$ cat config.mk
export PLATFORM = asap7
export DESIGN_NAME = md_issue_ctrl_flat
export DESIGN_NICKNAME = d
export VERILOG_FILES = /design/src/rtl/md_issue_ctrl_if.sv /design/src/rtl/md_issue_ctrl.sv /design/src/flat_wrapper.sv
export SDC_FILE = /design/constraint.sdc
export NUM_CORES = 1
export LEC_CHECK = 0
export ABC_AREA = 1
export BUFFER_PORTS_ARGS = -buffer_cell BUFx2_ASAP7_75t_R
export CORE_MARGIN = 0.75
export CORE_UTILIZATION = 48
export CORNER = BC
export DETAILED_ROUTE_END_ITERATION = 10
export GPL_TIMING_DRIVEN = 1
export HOLD_SLACK_MARGIN = 8.0
export PLACE_DENSITY = 0.76
export SYNTH_ARGS = -nofsm -noshare
export SYNTH_HDL_FRONTEND = slang
export SYNTH_SLANG_ARGS = --single-unit
$ cat constraint.sdc
# times in ps, capacitances in fF
create_clock -name clk -period 480 [get_ports clk]
set_input_delay 120 -clock clk [delete_from_list [all_inputs] [get_ports clk]]
set_output_delay 120 -clock clk [all_outputs]
set_load 0.5 [all_outputs]
$ cat src/rtl/md_issue_ctrl_if.sv
// rtl/md_issue_ctrl_if.sv - E-stage mult/div issue bus between pipeline and issue controller
interface md_issue_ctrl_if;
    logic       op_valid_e;
    logic [3:0] md_op_e;
    logic [3:0] md_op_d;
    logic       md_busy;
    logic       int_req;
    logic       md_start;
    logic [2:0] md_sel;
    logic       md_remthi;
    logic       md_remtlo;
    logic       stall_d;
    logic [1:0] md_state;

    modport master (
        output op_valid_e, md_op_e, md_op_d, md_busy, int_req,
        input  md_start, md_sel, md_remthi, md_remtlo, stall_d, md_state
    );

    modport slave (
        input  op_valid_e, md_op_e, md_op_d, md_busy, int_req,
        output md_start, md_sel, md_remthi, md_remtlo, stall_d, md_state
    );
endinterface

$ cat src/rtl/md_issue_ctrl.sv
// rtl/md_issue_ctrl.sv - mult/div issue, latency shadow, D-stall and HI/LO rollback control
module md_issue_ctrl #(
    parameter int MUL_LAT = 5,
    parameter int DIV_LAT = 10
) (
    input  logic           clk,
    input  logic           reset,
    md_issue_ctrl_if.slave bus
);
    localparam logic [1:0] S_IDLE = 2'd0;
    localparam logic [1:0] S_MUL  = 2'd1;
    localparam logic [1:0] S_DIV  = 2'd2;

    logic [1:0] state;
    logic [3:0] cnt;
    logic       mt_hi_q;
    logic       mt_lo_q;
    logic       iss;
    logic       is_mul;
    logic       is_div;
    logic       start;
    logic [3:0] op_m1;

    always_comb begin
        iss    = bus.op_valid_e & ~bus.int_req & (bus.md_op_e != 4'd0);
        is_mul = (bus.md_op_e == 4'd1) | (bus.md_op_e == 4'd2);
        is_div = (bus.md_op_e == 4'd3) | (bus.md_op_e == 4'd4);
        start  = iss & (is_mul | is_div);
        op_m1  = bus.md_op_e - 4'd1;
    end

    // sel 4/5 make the unit write HI/LO, so they only appear on a real issue
    assign bus.md_start  = start;
    assign bus.md_sel    = (iss && bus.md_op_e <= 4'd6) ? op_m1[2:0] : 3'd7;
    assign bus.md_remthi = mt_hi_q & bus.int_req;
    assign bus.md_remtlo = mt_lo_q & bus.int_req;
    assign bus.stall_d   = (bus.md_op_d != 4'd0)
                         & ((state != S_IDLE) | start | bus.md_busy)
                         & ~bus.int_req;
    assign bus.md_state  = state;

    always_ff @(posedge clk) begin
        if (!reset) begin
            state   <= S_IDLE;
            cnt     <= 4'd0;
            mt_hi_q <= 1'b0;
            mt_lo_q <= 1'b0;
        end else begin
            mt_hi_q <= iss & (bus.md_op_e == 4'd5);
            mt_lo_q <= iss & (bus.md_op_e == 4'd6);
            if (bus.int_req) begin
                state <= S_IDLE;
                cnt   <= 4'd0;
            end else begin
                case (state)
                    S_IDLE: begin
                        if (start && is_mul) begin
                            state <= S_MUL;
                            cnt   <= 4'(MUL_LAT);
                        end else if (start && is_div) begin
                            state <= S_DIV;
                            cnt   <= 4'(DIV_LAT);
                        end
                    end
                    S_MUL, S_DIV: begin
                        if (cnt == 4'd1) state <= S_IDLE;
                        cnt <= cnt - 4'd1;
                    end
                    default: begin
                        state <= S_IDLE;
                        cnt   <= 4'd0;
                    end
                endcase
            end
        end
    end

    // D is stalled while busy, so a second start can only come from a broken pipeline
    assert property (@(posedge clk) disable iff (!reset) !(start && state != S_IDLE));
endmodule

$ cat src/flat_wrapper.sv
// flat-port wrapper written by rule: the top's interface ports become plain ports
module md_issue_ctrl_flat 
#(
    parameter int MUL_LAT = 5,
    parameter int DIV_LAT = 10
)
  (clk, reset, bus_op_valid_e, bus_md_op_e, bus_md_op_d, bus_md_busy, bus_int_req, bus_md_start, bus_md_sel, bus_md_remthi, bus_md_remtlo, bus_stall_d, bus_md_state);
  md_issue_ctrl_if bus_i ();
  input  logic clk;
  input  logic reset;
  input wire logic [$bits(bus_i.op_valid_e)-1:0] bus_op_valid_e;
  input wire logic [$bits(bus_i.md_op_e)-1:0] bus_md_op_e;
  input wire logic [$bits(bus_i.md_op_d)-1:0] bus_md_op_d;
  input wire logic [$bits(bus_i.md_busy)-1:0] bus_md_busy;
  input wire logic [$bits(bus_i.int_req)-1:0] bus_int_req;
  output wire logic [$bits(bus_i.md_start)-1:0] bus_md_start;
  output wire logic [$bits(bus_i.md_sel)-1:0] bus_md_sel;
  output wire logic [$bits(bus_i.md_remthi)-1:0] bus_md_remthi;
  output wire logic [$bits(bus_i.md_remtlo)-1:0] bus_md_remtlo;
  output wire logic [$bits(bus_i.stall_d)-1:0] bus_stall_d;
  output wire logic [$bits(bus_i.md_state)-1:0] bus_md_state;
  assign bus_i.op_valid_e = bus_op_valid_e;
  assign bus_i.md_op_e = bus_md_op_e;
  assign bus_i.md_op_d = bus_md_op_d;
  assign bus_i.md_busy = bus_md_busy;
  assign bus_i.int_req = bus_int_req;
  assign bus_md_start = bus_i.md_start;
  assign bus_md_sel = bus_i.md_sel;
  assign bus_md_remthi = bus_i.md_remthi;
  assign bus_md_remtlo = bus_i.md_remtlo;
  assign bus_stall_d = bus_i.stall_d;
  assign bus_md_state = bus_i.md_state;
  md_issue_ctrl #(.MUL_LAT(MUL_LAT), .DIV_LAT(DIV_LAT)) u_core (.clk(clk), .reset(reset), .bus(bus_i));
endmodule
## After elaboration in Yosys (flattened, before gate mapping)

Cells that the tools add are included.

- Flip-flop bits (word level): 8
- Latch bits: 0
- Word-level logic and storage cells: 52
- Memory bits (writable): 0
- Memories: 0
- Memory bits (read-only): 0

- Reductions and logical operators: 10
- Magnitude comparators: 1
- Eq/ne operators: 11
- Add/sub/neg operators: 2
- Muxes and demuxes: 8
- Shift operators: 0
- Div/mod/pow operators: 0
- Bitwise operators: 16
- Multipliers: 0

Operators by type and width:

| kind | number |
|---|---|
| equality test 4 x 3 -> 1 bit (second input constant) | 3 |
| bitwise AND 1 bit | 9 |
| equality test 4 x 1 -> 1 bit (second input constant) | 2 |
| equality test 4 x 2 -> 1 bit (second input constant) | 2 |
| 2-to-1 mux 4 bit | 2 |
| one-hot mux 4 bit (2 select lines) | 1 |
| nonzero test 4 bit | 2 |
| 2-to-1 mux 2 bit | 3 |
| bitwise OR 1 bit | 5 |
| <= comparator 4 x 3 -> 1 bit (second input constant) | 1 |
| one-hot mux 2 bit (2 select lines) | 1 |
| OR reduction 2 bit | 2 |
| subtractor 4 x 1 -> 4 bit (second input constant) | 1 |
| logical AND 1 bit | 3 |
| 2-to-1 mux 3 bit | 1 |
| inequality test 3 x 1 -> 1 bit (second input constant) | 1 |
| subtractor 3 x 1 -> 3 bit (second input constant) | 1 |
| equality test 2 x 1 -> 1 bit (second input constant) | 1 |
| equality test 2 bit (second input constant) | 1 |
| logical NOT 2 bit | 1 |
| inequality test 2 x 1 -> 1 bit (second input constant) | 1 |
| inverter 1 bit | 2 |
| AND reduction 2 bit | 1 |
| nonzero test 2 bit | 1 |

## Longest topological paths before layout

- Depth in word-level cells: 8
- Depth in mapped cells: 7
- Depth with buffers taken out: 6

## Least setup slack after synthesis

OpenSTA, ideal clock, no wires.

- Kind: input -> output
- From: in bus_md_op_e[0]
- To: out bus_stall_d
- Path slack: 150.6 ps
- Arrival: 209.4 ps
- Required time: 360.0 ps
- Stages: 6
- Path through: BUFx6f > NOR2x2 > XOR2x1 > AOI21x1 > AOI21x1 > AND2x2

- Longest elaborated chain between the ends: 8

Ends and longest elaborated chain:

| what | line | text |
|---|---|---|
| start, declared | flat_wrapper.sv:12 | `input wire logic [$bits(bus_i.md_op_e)-1:0] bus_md_op_e;` |
| equality test 4 x 1 -> 1 bit (tied with other cells) | md_issue_ctrl.sv:26 | `is_mul = (bus.md_op_e == 4'd1) \| (bus.md_op_e == 4'd2);` |
| bitwise OR 1 bit (on tied branches) | md_issue_ctrl.sv:26, md_issue_ctrl.sv:27 |  |
| bitwise OR 1 bit | md_issue_ctrl.sv:28 | `start = iss & (is_mul \| is_div);` |
| bitwise AND 1 bit (*) | md_issue_ctrl.sv:28 |  |
| bitwise OR 1 bit (*) (2 in a row) | md_issue_ctrl.sv:38 | `& ((state != S_IDLE) \| start \| bus.md_busy)` |
| bitwise AND 1 bit (*) | md_issue_ctrl.sv:38 |  |
| bitwise AND 1 bit (*) | md_issue_ctrl.sv:39 | `& ~bus.int_req;` |
| end, declared | flat_wrapper.sv:20 | `output wire logic [$bits(bus_i.stall_d)-1:0] bus_stall_d;` |

Mark *: on every way between the ends. The rest lies on a longest branch, timed or not.

## Worst setup path in the final report

Same ends and word-level chain as after synthesis.

==> out/results.txt <==
The number of nets in the synthesized netlist is 96. In the synthesized netlist, the number of instances is 83. In this run the remaining antenna-violating nets after routing total 0. The endpoint of the worst-slack reg-to-reg timing path is u_core.bus.md_state[1]. In this run the tool buffered the top-level ports with 21 buffer cells.

The run finished with clean final reports. Leaving out fill and tap cells, the most frequent cells in the layout are 24 x BUFx2_ASAP7_75t_R, 16 x INVx1_ASAP7_75t_R, 13 x NOR2x1_ASAP7_75t_R, 13 x AOI21x1_ASAP7_75t_R. In this run the deepest clock path goes through 2 buffers. The floorplan has 16 rows. The pin count of the biggest net entering global routing was 8. Before antenna repair, the detailed router went through 2 iterations. The synthesized netlist devotes 0% of its cell area to adder and majority cells. Clock-pin slew was measured on the worst setup and hold paths at 12 ps. Leaving out fill and tap cells, the most frequent cell in the layout is BUFx2_ASAP7_75t_R.

Once the floorplan was initialized, standard cells occupied 49.5% of the core. The transition time at the pin with the least slew margin was 50.8 ps. In the post-synthesis netlist, the biggest area contributors are DFFHQNx1_ASAP7_75t_R 25%, AOI21x1_ASAP7_75t_R 16%, NOR2x1_ASAP7_75t_R 12%, INVx1_ASAP7_75t_R 7.4%, NAND2x1_ASAP7_75t_R 7.4%.

For this run the aggregate overflow at the end of global routing stands at 0. The final count of pins violating max slew is 0, and the synthesized area per cell is 0.114 µm². The first global-routing pass estimated 282 µm of wire.

The total standard cell area after synthesis was 9.46 µm². Post-CTS repair changed the size of 0 cells. The run gives 752 as the number of global-route vias before repair. Setup repair after global routing left no endpoint under its margin.

Measured against its own limit, the worst slew margin works out to 84.1%. The buffer type at the clock tree root is BUFx2_ASAP7_75t_R. In the final layout, flip-flops and latches occupy 2.33 µm². For the number of filler cells placed in the layout, the log shows 109. The share of synthesized area in the top cell type comes to 24.7%. The start point of the worst min-delay path was u_core.cnt[3]. The die covers 35.3 µm². The floorplan step set the die height to 5.94 µm. In this run the standard cell core region covers 19.1 µm². The capturing element type of the critical path was a primary output.

In this run the worst hold path is classified as flip-flop to flip-flop. For this design the static power due to leakage is 7.12 nW. In this run the count of I/O pins placed on the die edge is 22. After synthesis, flip-flops and latches occupy 24.7% of the total area. The maximum level of the CTS H-tree was 1. The run gives 21 as the count of distinct cell types in the synthesized netlist. Across the run, the number of max-cap violations was 0.

The final route contains 738 vias. TritonCTS built the clock tree. Clock tree synthesis found a total of 8 sinks. Layout overhead on the synthesized area: 26.8%. Cell taking the most area after synthesis: DFFHQNx1_ASAP7_75t_R. The worst hold path passes through 2 cells. For the count of inserted antenna diode cells, the log shows 0. The run gives 0.00135 V as the peak supply drop. The path with the worst hold slack has its endpoint at u_core.cnt[3]. The tools report the startpoint of the worst register-to-register path as u_core.bus.md_state[1].

For the worst setup path, the data arrival time is 238 ps. Buffers inserted to repair hold after CTS numbered 0. The parity-gate share of the synthesized area counting xor and xnor cells was 6.93%; the number of remaining DRC errors was 0. The logs give 6.20 µm² for the multi-input logic area and 360 ps for the required time of the critical path. The hold violation total from the final report was 0; the final critical delay including setup and external delays was 358 ps. Post-CTS timing repair inserted 0 buffers for setup. After Yosys synthesis, and, or, nand and nor cells account for 34.8% of the synthesized area. In the synthesized netlist the async set-or-reset flop fraction comes to 0%. In this run, synthesis produced a sequential element count of 8.

Routability-driven placement finished with a final weighted congestion of 0.492. The mean routed wirelength per cell came out at 1.18 µm. Across every metal layer, demand over resource in global routing totals 6.34%. Of the cells placed in the final design, the portion with a size suffix greater than 1 is 34.0%.

Clock skew on the completed layout was measured at 1.91 ps. The run gives 163 µm as the sum of routed wire length over all layers. Setup violations remaining at the end of the flow were counted as 0.

Once detailed placement completed, the half-perimeter wirelength came to 140 µm. The path type of the worst setup path is input port to primary output. The share of the cycle needed by the critical path after routing was 74.5%. In this run the cell area measured after placement is 11.8 µm².

The clock reaches the later pin of the worst-skew pair after 28 ps. The tools report the maximum achievable frequency as 2800 MHz. After synthesis, the largest family of logic cells by area is simple AND/OR/NAND/NOR gates. The first routing iteration left 13 violations. In this run the horizontal extent of the chip is 5.94 µm.

In the final timing run, aggregate negative setup slack is 0 ps. The number of cells on the worst reg-to-reg path is 5, and the share of the synthesized area in compound gates (AO/OA/AOI/OAI) is 23.7%. The most instantiated flip-flop cell in the synthesis netlist is DFFHQNx1_ASAP7_75t_R. Of all nets on the critical path, the largest fanout is 7. STA classifies the critical path startpoint as an input port. The Yosys warning count is 1, and the register-to-register setup slack is 343 ps.

After the last flow step, the layout net total stands at 121. In this run the power density over the cells is 4890 nW/µm². Using the TritonRoute via totals, the vias-per-cell ratio works out to 5.35. The run gives 12.0 µm² as the final instance area. Buffers inserted during clock tree synthesis total 3.
[cell families after synthesis]
family / count (synthesis)
compound gates: 20
buf+inv: 18
simple gates: 33
xor+xnor: 4
flops: 8
[area by class of cell]
class	instances	area share, %
Clock buffer	3	1.82
Inverter	17	6.56
Multi-Input combinational cell	57	51.6
Sequential cell	8	19.4
Tap cell	32	7.78
Timing Repair Buffer	21	12.8
[how the worst max path moves through the flow]
stage               cells past startpoint  slack, ps     endpoint           start
global placement                        7        124  bus_stall_d  bus_md_op_e[0]
detailed placement                      7        122  bus_stall_d  bus_md_op_e[0]
finish                                  7        122  bus_stall_d  bus_md_op_e[0]
floorplan                               6        151  bus_stall_d  bus_md_op_e[0]
CTS                                     7        122  bus_stall_d  bus_md_op_e[0]
global route                            7        119  bus_stall_d  bus_md_op_e[0]
[critical path: stages]
cell,delay [ps]
BUFx2_ASAP7_75t_R,19
NOR2x2_ASAP7_75t_R,14
XOR2x1_ASAP7_75t_R,19
AOI21x1_ASAP7_75t_R,26
AOI21x1_ASAP7_75t_R,10
AND2x2_ASAP7_75t_R,16
BUFx2_ASAP7_75t_R,12
[report_power, final]
part | total [mW] | switching, mW | internal (mW)
clock network | 0.0173 | 0.00888 | 0.00838
logic | 0.0151 | 0.00872 | 0.00642
registers | 0.0263 | 0.000458 | 0.0259
total | 0.0587 | 0.0181 | 0.0407
[registers in the layout (all words and copies together), names as in the netlist]
register	cells
u_core.cnt	4
u_core.mt_hi_q	1
u_core.mt_lo_q	1
u_core.bus.md_state	2
[synthesized netlist by cell type, drive strengths merged, types with 2 or more instances]
master   n
NOR3     2
NOR2    14
AO21     2
NAND2    8
AND3     2
OAI21    3
AND2     3
AOI21   13
OA21     2
DFFHQN   8
INV     17
AND5     2
XOR2     3
[per-stage QoR]
| step | util [%] | hold WS (ps) | setup WS, ps | cells | power, mW |
|---|---|---|---|---|---|
| 2_1_floorplan | - | 50.0 | 151 | 83 | 0.0377 |
| 3_3_place_gp | 61.6 | 52.8 | 124 | 135 | 0.0421 |
| 3_5_place_dp | 61.6 | 53.2 | 122 | 135 | 0.0423 |
| 4_1_cts | 62.7 | 53.6 | 122 | 138 | 0.0589 |
| 5_1_grt | 62.7 | 56.1 | 119 | 138 | 0.0604 |
| 6_report | 62.7 | 53.7 | 122 | 138 | 0.0587 |
[layer usage]
layer / GRT usage [%] / vias to the layer above / wire length [µm]
M7: 0 / - / 0
M6: 0 / 0 / 0
M5: 3.46 / 0 / 7
M4: 1.97 / 11 / 10
M3: 12.7 / 41 / 81
M2: 12.8 / 379 / 64
M1: - / 307 / -
(Power assumes the default switching activity.)
